`src/rtl/btn_pkg.sv`:
```
// btn_pkg: state encoding, default board timing and counter-width helpers
// shared by the button conditioning logic. Rev 1.0
`default_nettype none

package btn_pkg;

  typedef enum logic [2:0] {
    IDLE         = 3'd0,
    PRESS_WAIT   = 3'd1,
    PRESSED      = 3'd2,
    HELD         = 3'd3,
    RELEASE_WAIT = 3'd4
  } state_t;

  localparam int unsigned DEF_DEBOUNCE_CYCLES = 20;
  localparam int unsigned DEF_HOLD_CYCLES     = 100;
  localparam int unsigned DEF_REPEAT_CYCLES   = 50;
  localparam bit          DEF_BTN_ACTIVE_LOW  = 1'b1;

  function automatic int unsigned cnt_width(input int unsigned max_count);
    return (max_count < 1) ? 1 : $clog2(max_count + 1);
  endfunction

  function automatic int unsigned max_u(input int unsigned a, input int unsigned b);
    return (a > b) ? a : b;
  endfunction

endpackage

`default_nettype wire

```
`src/rtl/sync_2ff.sv`:
```
// sync_2ff: two-flop synchroniser for asynchronous board inputs,
// with a configurable reset value. Rev 1.0
`default_nettype none

module sync_2ff #(
  parameter int unsigned      WIDTH       = 1,
  parameter logic [WIDTH-1:0] RESET_VALUE = '0
) (
  input  logic             clk,
  input  logic             rst_n,
  input  logic [WIDTH-1:0] d,
  output logic [WIDTH-1:0] q
);

  logic [WIDTH-1:0] meta;

  always_ff @(posedge clk or negedge rst_n) begin
    if (!rst_n) begin
      meta <= RESET_VALUE;
      q    <= RESET_VALUE;
    end else begin
      meta <= d;
      q    <= meta;
    end
  end

endmodule

`default_nettype wire

```
`src/rtl/button_debounce_fsm.sv`:
```
// button_debounce_fsm: synchronises and debounces a push-button, producing a
// clean level, press/release pulses and auto-repeat pulses. Rev 1.0
`default_nettype none

module button_debounce_fsm
  import btn_pkg::*;
#(
  parameter int unsigned DEBOUNCE_CYCLES = DEF_DEBOUNCE_CYCLES,
  parameter int unsigned HOLD_CYCLES     = DEF_HOLD_CYCLES,
  parameter int unsigned REPEAT_CYCLES   = DEF_REPEAT_CYCLES,
  parameter bit          BTN_ACTIVE_LOW  = DEF_BTN_ACTIVE_LOW
) (
  input  logic clk,
  input  logic reset,
  input  logic btn,
  output logic level,
  output logic press,
  output logic release_pulse,
  output logic repeat_pulse,
  output logic long_press
);

  localparam int unsigned DW = cnt_width(DEBOUNCE_CYCLES);
  localparam int unsigned HW = cnt_width(max_u(HOLD_CYCLES, REPEAT_CYCLES));
  localparam logic [DW-1:0] D_LAST = DW'(DEBOUNCE_CYCLES - 1);
  localparam logic [HW-1:0] H_LAST = HW'(HOLD_CYCLES - 1);
  localparam logic [HW-1:0] R_LAST = HW'(REPEAT_CYCLES - 1);

  logic          btn_act;
  logic          s;
  state_t        state, state_nx;
  logic [DW-1:0] dcnt, dcnt_nx;
  logic [HW-1:0] hcnt, hcnt_nx;
  logic          from_held, from_held_nx;
  logic          level_nx, press_nx, release_nx, repeat_nx, long_nx;

  assign btn_act = btn ^ BTN_ACTIVE_LOW;

  sync_2ff #(
    .WIDTH       (1),
    .RESET_VALUE (1'b0)
  ) u_sync (
    .clk   (clk),
    .rst_n (reset),
    .d     (btn_act),
    .q     (s)
  );

  always_ff @(posedge clk or negedge reset) begin
    if (!reset) begin
      state         <= IDLE;
      dcnt          <= '0;
      hcnt          <= '0;
      from_held     <= 1'b0;
      level         <= 1'b0;
      press         <= 1'b0;
      release_pulse <= 1'b0;
      repeat_pulse  <= 1'b0;
      long_press    <= 1'b0;
    end else begin
      state         <= state_nx;
      dcnt          <= dcnt_nx;
      hcnt          <= hcnt_nx;
      from_held     <= from_held_nx;
      level         <= level_nx;
      press         <= press_nx;
      release_pulse <= release_nx;
      repeat_pulse  <= repeat_nx;
      long_press    <= long_nx;
    end
  end

  always_comb begin
    state_nx     = state;
    dcnt_nx      = dcnt;
    hcnt_nx      = hcnt;
    from_held_nx = from_held;
    press_nx     = 1'b0;
    release_nx   = 1'b0;
    repeat_nx    = 1'b0;
    case (state)
      IDLE: begin
        if (s) begin
          state_nx = PRESS_WAIT;
          dcnt_nx  = '0;
        end
      end
      PRESS_WAIT: begin
        if (!s) begin
          state_nx = IDLE;
        end else if (dcnt == D_LAST) begin
          state_nx = PRESSED;
          hcnt_nx  = '0;
          press_nx = 1'b1;
        end else begin
          dcnt_nx = dcnt + DW'(1);
        end
      end
      PRESSED: begin
        if (!s) begin
          state_nx     = RELEASE_WAIT;
          dcnt_nx      = '0;
          from_held_nx = 1'b0;
        end else if (hcnt == H_LAST) begin
          state_nx  = HELD;
          hcnt_nx   = '0;
          repeat_nx = 1'b1;
        end else begin
          hcnt_nx = hcnt + HW'(1);
        end
      end
      HELD: begin
        if (!s) begin
          state_nx     = RELEASE_WAIT;
          dcnt_nx      = '0;
          from_held_nx = 1'b1;
        end else if (hcnt == R_LAST) begin
          hcnt_nx   = '0;
          repeat_nx = 1'b1;
        end else begin
          hcnt_nx = hcnt + HW'(1);
        end
      end
      RELEASE_WAIT: begin
        // A release glitch resumes the hold timing where it left off.
        if (s) begin
          state_nx = from_held ? HELD : PRESSED;
        end else if (dcnt == D_LAST) begin
          state_nx   = IDLE;
          release_nx = 1'b1;
        end else begin
          dcnt_nx = dcnt + DW'(1);
        end
      end
      default: state_nx = IDLE;
    endcase
    level_nx = (state_nx == PRESSED) || (state_nx == HELD) || (state_nx == RELEASE_WAIT);
    long_nx  = (state_nx == HELD) || ((state_nx == RELEASE_WAIT) && from_held_nx);
  end

endmodule

`default_nettype wire

```
`config.mk`:
```
export PLATFORM = asap7
export DESIGN_NAME = button_debounce_fsm
export DESIGN_NICKNAME = d
export VERILOG_FILES = /design/src/rtl/btn_pkg.sv /design/src/rtl/sync_2ff.sv /design/src/rtl/button_debounce_fsm.sv
export SDC_FILE = /design/constraint.sdc
export NUM_CORES = 1
export LEC_CHECK = 0
export BUFFER_PORTS_ARGS = -buffer_cell BUFx2_ASAP7_75t_R
export CORE_ASPECT_RATIO = 0.6
export CORE_UTILIZATION = 35
export CORNER = BC
export CTS_CLUSTER_SIZE = 10
export DETAILED_ROUTE_END_ITERATION = 7
export PLACE_DENSITY = 0.55
export RECOVER_POWER = 50
export SLEW_MARGIN = 10
export SYNTH_ARGS = -nofsm -noshare
export SYNTH_HDL_FRONTEND = slang
export SYNTH_SLANG_ARGS = --single-unit
export TNS_END_PERCENT = 1
```
`constraint.sdc`:
```
# times in ps, capacitances in fF
create_clock -name clk -period 180 [get_ports clk]
set_clock_uncertainty 10 [all_clocks]
set_input_delay 0 -clock clk [delete_from_list [all_inputs] [get_ports clk]]
set_output_delay 0 -clock clk [all_outputs]
set_load 2 [all_outputs]
```
==> results of run 1 <==
==> kinds of logic after synthesis <==
| logic type | share of synthesized area, % |
|---|---|
| other | 0.2249 |
| flip-flops | 44.83 |
| buffers and inverters | 7.421 |
| AND/OR/NAND/NOR | 25.94 |
| AO/OA/AOI/OAI | 21.59 |
==> worst max-delay path: stages, from the launching register on <==
cell	delay [ps]
DFFASRHQNx1_ASAP7_75t_R	48
OR2x6_ASAP7_75t_R	23
OR5x1_ASAP7_75t_R	26
OR4x1_ASAP7_75t_R	24
OA211x2_ASAP7_75t_R	28
OAI22x1_ASAP7_75t_R	9
==> power groups by stage <==
stage / Sequential [W] / Combinational (W) / Clock [W]
floorplan: 0.000136 / 0.0000402 / 0
global placement: 0.000133 / 0.0000673 / 0
detailed placement: 0.000133 / 0.0000680 / 0
CTS: 0.000129 / 0.0000746 / 0.0000888
global route: 0.000130 / 0.0000788 / 0.0000943
finish: 0.000129 / 0.0000752 / 0.0000863
==> final cells by class <==
cell class	count	share of cell area, %
multi-input cells	92	36.69
flip-flops and latches	23	34.45
repair buffers	43	14.17
well taps	42	4.839
inverters	27	4.723
tie cells	23	3.975
clock buffers	4	1.152
==> registers in the layout, summed over array words and instances, names as in the netlist <==
name / count
dcnt: 5
long_press: 1
level: 1
state: 3
u_sync.q: 1
repeat_pulse: 1
press: 1
release_pulse: 1
hcnt: 7
from_held: 1
u_sync.meta: 1
==> worst paths after layout <==
| check | end | slack [ps] | depth (start not counted) |
|---|---|---|---|
| setup / recovery | long_press$_DFF_PN0_ | -3 | 5 |
| hold / removal | u_sync.meta$_DFF_PN0_ | 5 | 5 |
| setup reg to reg | long_press$_DFF_PN0_ | -3 | 5 |
| hold reg to reg | u_sync.q$_DFF_PN0_ | 23 | 1 |
| max in group asynchronous | hcnt[0]$_DFFE_PN0P_ | 134 | 5 |
| min in group clk | u_sync.meta$_DFF_PN0_ | 12 | 7 |
==> per-layer routing <==
| layer | global-route usage [%] | wire (um) | up-vias |
|---|---|---|---|
| M1 | - | - | 614 |
| M2 | 13.75 | 174 | 863 |
| M3 | 10.41 | 169 | 94 |
| M4 | 2.075 | 40 | 8 |
| M5 | 0.7260 | 3 | 0 |
| M6 | 0 | 0 | 0 |
| M7 | 0 | 0 | - |
==> timing repair <==
item / 4_1_cts / 5_1_grt
endpoints found under the setup margin: 8 / 8
gates resized for setup: 3 / 0
endpoints found under the hold margin: 24 / 0
cloned: 0 / 0
hold buffers: 9 / 0
pin swaps: 2 / 3
setup buffers: 3 / 0
==> cell usage in the layout (no fill, tap or decap), drive strengths merged, types with 2 or more instances in the layout <==
cell type and instances:
BUF 47, INV 27, DFFASRHQN 23, TIEHI 23, AO21 18, NOR2 12, NAND2 8, OA21 8
AND2 7, AND3 7, AND4 5, OR5 4, OR3 4, AO32 3, AO221 3, OR4 3
OA211 2, OAI22 2, OR2 2
==> per-stage QoR <==
| step | hold WS [ps] | instances |
|---|---|---|
| finish | 5.407 | 254 |
| global route | 7.488 | 254 |
| floorplan | -26.90 | 168 |
| global placement | -4.769 | 238 |
| detailed placement | -4.559 | 238 |
| CTS | 6.470 | 254 |
==> impl_metrics.yaml, run 1 <==
run_status:
  status: "complete, but fails checks"
  violations: "setup timing"
sta:
  setup-tns-final_ps: -6.074
  timing.final.crit_period_ps: 182.6
  final_cycle_utilization_of_the_critical_path_pct: 101.4
  worst_slew_pin_tran_ps: 77.20
  rsz_0062_raised_after_global_routing: "true"
  timing.max_slew.rel_slack_pct: 75.88
  final-setup-viol-count: 4
  finalMaxSlewViolations: 0
  hold_viol_final: 0
  maximum_operating_frequency_mhz: 5477
  post-route-worst-setup-slack_ps: -2.575
clock_tree:
  cts_made_buffers: 3
  numClockSinks: 23
  tritoncts: "built"
  worstSkewPairLatency_ps: 36
  cts_htree_levels: 1
  cts_buffer_depth: 2
  clock_slew_seen_by_the_registers_of_the_worst_setup_and_hold_paths_ps: 28
  clock_tree.root_cell: "BUFx2_ASAP7_75t_R"
detailed_routing:
  drt_drc_violations_left: 0
  antenna_violating_nets_post_route: 0
  drt-initial-drc-count: 33
  via_per_inst: 6.217
  wl_per_cell_um: 1.528
  wirelength_um: 388
  dr_total_vias: 1579
  detail_route.first_pass.iterations: 4
critical_path:
  critical_path_arrival_ps: 196
  cp_data_required_time_ps: 193
  critical_path.endpoint_type: "register"
  crit_start: "hcnt[0]$_DFFE_PN0P_"
  crit_fanout: 3
  critPathKind: "reg2reg"
  critical_path.reg2reg.startpoint: "hcnt[0]$_DFFE_PN0P_"
  cp-start-kind: "register"
global_route:
  grt_start_max_net_pins: 24
  first_global_vias: 1423
  total_congestion_overflow: 0
  grt_pass1_wl_um: 640
  groute.usage.overall_pct: 5.536
power:
  power_leakage_nw: 14.20
  power.share.combinational_pct: 25.9
  seq_power_share_pct: 44.4
  clockPowerShare_pct: 29.7
  p_total_w: 0.0002905
  power_switching_w: 0.0001041
  internal-power_w: 0.0001864
  ir_worst_vdd_v: 0.004907
  power.density_cell_area_mw_per_mm2: 11480
  power.switching_fraction_pct: 35.82
logic_synthesis:
  synth_seq_area_share_pct: 44.83
  syn_inst: 146
  ys_dominant_reg_cell: "DFFASRHQNx1_ASAP7_75t_R"
  cell_area_after_technology_mapping_sq_um: 19.45
  synth_top_cell_area_share_pct: 44.83
  synthesis.area_per_instance_sq_um: 0.1332
  synth_area_leaders: "DFFASRHQNx1_ASAP7_75t_R, AO21x1_ASAP7_75t_R, INVx1_ASAP7_75t_R"
  post_synthesis_sequential_element_count: 23
  synthArstFlopShare_pct: 100.0
  number_of_distinct_library_cell_variants_in_the_gate_level_netlist_after_synthesis: 28
  synth_warnings: 1
  post-synth-top-area-cell: "DFFASRHQNx1_ASAP7_75t_R"
  synth_top_cells_by_count: "INVx1_ASAP7_75t_R, DFFASRHQNx1_ASAP7_75t_R, AO21x1_ASAP7_75t_R"
  count_leader_synth: "INVx1_ASAP7_75t_R"
finish:
  sequential_cell_area_sq_um: 8.719
  layout-drive-gt1-share_pct: 34.43
  final_design_area_no_fill_sq_um: 25.31
  final_util_pct: 46.70
  final.fill_count: 280
  diodes: 0
  multi_input_area_sq_um: 9.287
  final_nets: 216
  flow.area_growth_from_synthesis_pct: 30.13
floorplan:
  design.core.area_sq_um: 54.19
  boundaryPins: 8
  fp.dieH_um: 7.774
  floorplan.initialDensity_pct: 35.89
  horizontal_die_dimension_um: 11.62
  rows: 21
  die_area_sq_um: 90.36
hold_path:
  worst_hold_path_type: "in2async"
place:
  portBuffers: 7
  dpl_cell_area_sq_um: 24.06
  pre_cts_ws_ps: -4.394
  routabilityCongestion: 0.5720
  dp_hpwl_um: 288.4
run:
  drv_cap: 0
Power figures use the tool's default switching activity.
==> run 2, diff against run 1 <==
- CORE_ASPECT_RATIO: 0.6 -> not set
==> impl_metrics.yaml, run 2 (synthesis gave the netlist of run 1 again) <==
run_status:
  status: "complete, but fails checks"
  violations: "setup timing"
place:
  dp.cells: 247
  dp_hpwl_um: 272.8
  routabilityCongestion: 0.5051
  portBuffers: 7
detailed_routing:
  drt-initial-drc-count: 35
  drt_drc_violations_left: 0
  wirelength_um: 363
  dr_total_vias: 1515
  detail_route.first_pass.iterations: 3
  wl_per_cell_um: 1.391
  antenna_violating_nets_post_route: 0
  via_per_inst: 5.805
critical_path:
  critical_path_arrival_ps: 196
  critical_path.reg2reg.startpoint: "hcnt[1]$_DFFE_PN0P_"
  critical_path.endpoint_type: "register"
  cp_data_required_time_ps: 193
  crit_fanout: 3
  cp-start-kind: "register"
  setup.reg_to_reg.worst_slack_ps: -2
  reg2reg_to: "long_press$_DFF_PN0_"
  r2r_cells: 5
  critPathKind: "reg2reg"
sta:
  final_cycle_utilization_of_the_critical_path_pct: 101.2
  finalMaxSlewViolations: 0
  final-setup-viol-count: 2
  worst_slew_pin_tran_ps: 73.75
  timing.max_slew.rel_slack_pct: 76.95
  maximum_operating_frequency_mhz: 5487
  timing.final.crit_period_ps: 182.2
  rsz_0062_raised_after_global_routing: "true"
  post-route-worst-setup-slack_ps: -2.242
  worst_hold_margin_ps: 5.957
  hold_viol_final: 0
finish:
  final_util_pct: 47.04
  leading_cell_types_in_the_layout_fill_and_taps_excluded: "INVx1_ASAP7_75t_R, DFFASRHQNx1_ASAP7_75t_R, TIEHIx1_ASAP7_75t_R"
  largest_register_ffs: 7
  fin_cells: 261
  diodes: 0
  largest_registers: "hcnt x7, dcnt x5, state x3"
  final_nets: 211
  top_reg_by_flops: "hcnt"
  final.fill_count: 278
  layout-drive-gt1-share_pct: 33.82
  flow.area_growth_from_synthesis_pct: 30.43
  final_common_cell: "INVx1_ASAP7_75t_R"
power:
  ir_worst_vdd_v: 0.003238
  p_total_w: 0.0002888
  power.density_cell_area_mw_per_mm2: 11380
  power_leakage_nw: 14.02
global_route:
  total_congestion_overflow: 0
  grt_start_max_net_pins: 24
  first_global_vias: 1419
  grt_pass1_wl_um: 628
  groute.usage.overall_pct: 5.449
hold_path:
  worst_hold_path_type: "in2async"
clock_tree:
  clock_slew_seen_by_the_registers_of_the_worst_setup_and_hold_paths_ps: 29
  clock_tree.root_cell: "BUFx2_ASAP7_75t_R"
  cts_buffer_depth: 2
  tritoncts: "built"
  cts_htree_levels: 1
  numClockSinks: 23
  cts_made_buffers: 3
  worstSkewPairLatency_ps: 36
floorplan:
  fp.dieH_um: 9.454
  boundaryPins: 8
  design.core.area_sq_um: 53.93
  horizontal_die_dimension_um: 9.454
  die_area_sq_um: 89.38
  rows: 27
  floorplan.initialDensity_pct: 36.06
run:
  drv_cap: 0
## run 2: what timing repair did
item / 4_1_cts / 5_1_grt
hold endpoints to repair: 24 / 0
setup endpoints to repair: 10 / 11
setup buffers: 1 / 0
pin swaps: 2 / 4
resized for setup: 4 / 2
hold buffers: 9 / 0
## run 2: metrics by stage
| step | TNS (ps) | instance area (sq um) | worst slack (ps) |
|---|---|---|---|
| floorplan | -54.53 | 20.41 | -10.68 |
| global placement | -7.449 | 24.20 | -3.144 |
| detailed placement | -14.57 | 24.20 | -3.829 |
| CTS | -5.096 | 25.30 | -3.507 |
| global route | -35.01 | 25.37 | -8.034 |
| finish | -3.441 | 25.37 | -2.242 |
## run 2: power by group
part | internal (W) | leakage, nW | switching (W)
Clock | 0.0000299 | 0.174 | 0.0000592
Combinational | 0.0000317 | 11.5 | 0.0000383
Sequential | 0.000122 | 2.36 | 0.00000745
Total | 0.000184 | 14.0 | 0.000105
## run 2: worst max path at each step
stage | from | endpoint | slack [ps]
2_1_floorplan | hcnt[0]$_DFFE_PN0P_ | long_press$_DFF_PN0_ | -11
3_3_place_gp | hcnt[0]$_DFFE_PN0P_ | hcnt[2]$_DFFE_PN0P_ | -3
3_5_place_dp | dcnt[0]$_DFFE_PN0P_ | hcnt[6]$_DFFE_PN0P_ | -4
4_1_cts | hcnt[1]$_DFFE_PN0P_ | long_press$_DFF_PN0_ | -4
5_1_grt | hcnt[1]$_DFFE_PN0P_ | long_press$_DFF_PN0_ | -8
6_report | hcnt[1]$_DFFE_PN0P_ | long_press$_DFF_PN0_ | -2
## run 2: area by class of cell
type,instances,area (sq um),share of cell area (%)
Multi-Input combinational cell,92,9.360,36.90
Sequential cell,23,8.719,34.37
Timing Repair Buffer,38,3.208,12.64
Tap cell,54,1.575,6.207
Inverter,27,1.210,4.770
Tie cell,23,1.006,3.966
Clock buffer,4,0.2916,1.149
## run 2: layer usage
layer / GRT usage, % / vias to the layer above / wire length, um
M3: 11.80 / 49 / 195
M1: - / 604 / -
M4: 1.943 / 4 / 19
M5: 0.9183 / 0 / 3
M2: 11.60 / 858 / 146
M6: 0 / 0 / 0
M7: 0 / - / 0
## run 2: critical path, cell delays in order (launching register included)
cell and delay [ps]:
DFFASRHQNx1_ASAP7_75t_R 48, OR2x6_ASAP7_75t_R 23, OR5x1_ASAP7_75t_R 26, OR4x1_ASAP7_75t_R 24
OA211x2_ASAP7_75t_R 28, OAI22x1_ASAP7_75t_R 9
==> run 3, diff against run 2 <==
- PLACE_DENSITY: 0.55 -> 0.54
- SYNTH_HIERARCHICAL: not set -> 1
- SYNTH_MINIMUM_KEEP_SIZE: not set -> 0
- TNS_END_PERCENT: 1 -> not set
==> impl_metrics.yaml, run 3 <==
detailed_routing:
  wl_per_cell_um: 1.408
  drt_drc_violations_left: 0
  drt-initial-drc-count: 4
  via_per_inst: 5.888
  dr_total_vias: 1631
  wirelength_um: 390
  antenna_violating_nets_post_route: 0
  detail_route.first_pass.iterations: 5
sta:
  worst_slew_pin_tran_ps: 75.71
  timing.final.crit_period_ps: 181.9
  finalMaxSlewViolations: 0
  rsz_0062_raised_after_global_routing: "true"
  timing.max_slew.rel_slack_pct: 76.34
  final_cycle_utilization_of_the_critical_path_pct: 101.1
  hold_viol_final: 0
  final-setup-viol-count: 7
  post-route-worst-setup-slack_ps: -1.905
  maximum_operating_frequency_mhz: 5497
floorplan:
  floorplan.initialDensity_pct: 36.24
  die_area_sq_um: 95.00
  horizontal_die_dimension_um: 9.747
  rows: 28
  boundaryPins: 8
  fp.dieH_um: 9.747
  design.core.area_sq_um: 57.97
logic_synthesis:
  post-synth-top-area-cell: "DFFASRHQNx1_ASAP7_75t_R"
  ys_dominant_reg_cell: "DFFASRHQNx1_ASAP7_75t_R"
  synth_top_cells_by_count: "DFFASRHQNx1_ASAP7_75t_R, INVx1_ASAP7_75t_R, AND2x2_ASAP7_75t_R"
  synth_warnings: 33
  cell_area_after_technology_mapping_sq_um: 21.01
  synth_seq_area_share_pct: 41.50
  number_of_distinct_library_cell_variants_in_the_gate_level_netlist_after_synthesis: 34
  synth_area_leaders: "DFFASRHQNx1_ASAP7_75t_R, AND2x2_ASAP7_75t_R, AND3x1_ASAP7_75t_R"
  synthArstFlopShare_pct: 100.0
  synthesis.area_per_instance_sq_um: 0.1347
  synth_top_cell_area_share_pct: 41.50
  syn_inst: 156
  post_synthesis_sequential_element_count: 23
finish:
  final_common_cell: "BUFx3_ASAP7_75t_R"
  multi_input_area_sq_um: 10.59
  final_util_pct: 47.48
  final.fill_count: 295
  final_nets: 225
  leading_cell_types_in_the_layout_fill_and_taps_excluded: "BUFx3_ASAP7_75t_R, DFFASRHQNx1_ASAP7_75t_R, TIEHIx1_ASAP7_75t_R"
  top_reg_by_flops: "hcnt"
  largest_register_ffs: 7
  largest_registers: "hcnt x7, dcnt x5, state x3"
  flow.area_growth_from_synthesis_pct: 31.02
  layout-drive-gt1-share_pct: 44.80
  fin_cells: 277
  diodes: 0
  sequential_cell_area_sq_um: 8.719
clock_tree:
  cts_buffer_depth: 2
  cts_made_buffers: 3
  clock_tree.root_cell: "BUFx2_ASAP7_75t_R"
  clock_slew_seen_by_the_registers_of_the_worst_setup_and_hold_paths_ps: 32
  numClockSinks: 23
  cts_htree_levels: 1
  tritoncts: "built"
  worstSkewPairLatency_ps: 38
run_status:
  status: "complete, but fails checks"
  violations: "setup timing"
power:
  seq_power_share_pct: 40.2
  power.share.combinational_pct: 18.2
  power_leakage_nw: 16.48
  power.density_cell_area_mw_per_mm2: 10990
  power.switching_fraction_pct: 32.79
  clockPowerShare_pct: 41.6
  power_switching_w: 0.00009916
  internal-power_w: 0.0002033
  ir_worst_vdd_v: 0.002688
critical_path:
  critPathKind: "reg2reg"
  critical_path.endpoint_type: "register"
  cp_data_required_time_ps: 198
  cp-start-kind: "register"
  critical_path_arrival_ps: 200
  crit_fanout: 6
hold_path:
  worst_hold_path_type: "in2async"
place:
  dp_hpwl_um: 285.9
  portBuffers: 7
  routabilityCongestion: 0.5479
  dp.cells: 260
run:
  drv_cap: 0
global_route:
  grt_start_max_net_pins: 24
  grt_pass1_wl_um: 654
  total_congestion_overflow: 0
  groute.usage.overall_pct: 5.143
  first_global_vias: 1531
## run 3: critical path, stage by stage, from the launching register on
cell                     delay (ps)
DFFASRHQNx1_ASAP7_75t_R          56
NOR2x2_ASAP7_75t_R               11
AND4x2_ASAP7_75t_R               35
AO21x2_ASAP7_75t_R               23
AND3x1_ASAP7_75t_R               20
AO211x2_ASAP7_75t_R              18
## run 3: worst paths after layout
path	startpoint	end	slack [ps]	depth (start not counted)
min	reset	hcnt[5]$_DFFE_PN0P_	6	5
max in group asynchronous	reset	state[1]$_DFF_PN0_	137	5
min in group clk	btn	u_sync/meta$_DFF_PN0_	9	7
max reg2reg	dcnt[0]$_DFFE_PN0P_	dcnt[4]$_DFFE_PN0P_	-2	5
max	dcnt[0]$_DFFE_PN0P_	dcnt[4]$_DFFE_PN0P_	-2	5
min reg2reg	u_sync/meta$_DFF_PN0_	u_sync/q$_DFF_PN0_	26	1
## run 3: timing repair
item	in CTS	in global routing
gates resized for setup	2	2
endpoints found under the setup margin	11	13
hold buffers	9	0
endpoints found under the hold margin	24	0
setup buffers	3	1
pin swaps	10	7
## run 3: layer usage
metal  wire [um]  GRT usage, %  up-vias
M1             -             -      646
M2           159         11.60      909
M3           199         10.71       69
M4            26         1.097        7
M5             5         1.407        0
M6             0             0        0
M7             0             0        -
## run 3: area by class of cell
cell class | instances | area share (%)
tie cells | 23 | 3.655
multi-input cells | 100 | 38.45
inverters | 27 | 4.661
well taps | 56 | 5.932
clock buffers | 4 | 1.642
repair buffers | 44 | 13.98
flip-flops and latches | 23 | 31.67
## run 3: metrics by stage
step	TNS [ps]	setup slack, ps	instance area, sq um	hold WS [ps]	power (W)
3_5_place_dp	-3.022	-1.379	25.92	-5.103	0.0001738
4_1_cts	-6.740	-3.018	27.37	6.802	0.0003027
6_report	-7.174	-1.905	27.53	5.735	0.0003025
5_1_grt	-50.91	-6.193	27.53	7.527	0.0003096
3_3_place_gp	-1.255	-0.8604	25.92	-5.230	0.0001729
2_1_floorplan	-2.519	-1.272	22.02	-26.90	0.0001603
## run 3: kinds of logic (layout without fill, tap and decap cells)
| logic type | after synthesis | in the layout | synth area share (%) |
|---|---|---|---|
| AOI/OAI and AO/OA | 36 | 36 | 19.99 |
| other | 2 | 23 | 0.4164 |
| buffers and inverters | 31 | 75 | 8.328 |
| DFF | 23 | 23 | 41.50 |
| and+or+nand+nor | 64 | 64 | 29.77 |
## run 3: power by group through the flow
stage	logic (W)	registers (W)	clock network, W
floorplan	0.0000350	0.000125	0
global placement	0.0000473	0.000126	0
detailed placement	0.0000482	0.000126	0
CTS	0.0000552	0.000122	0.000126
global route	0.0000576	0.000122	0.000130
finish	0.0000552	0.000122	0.000126
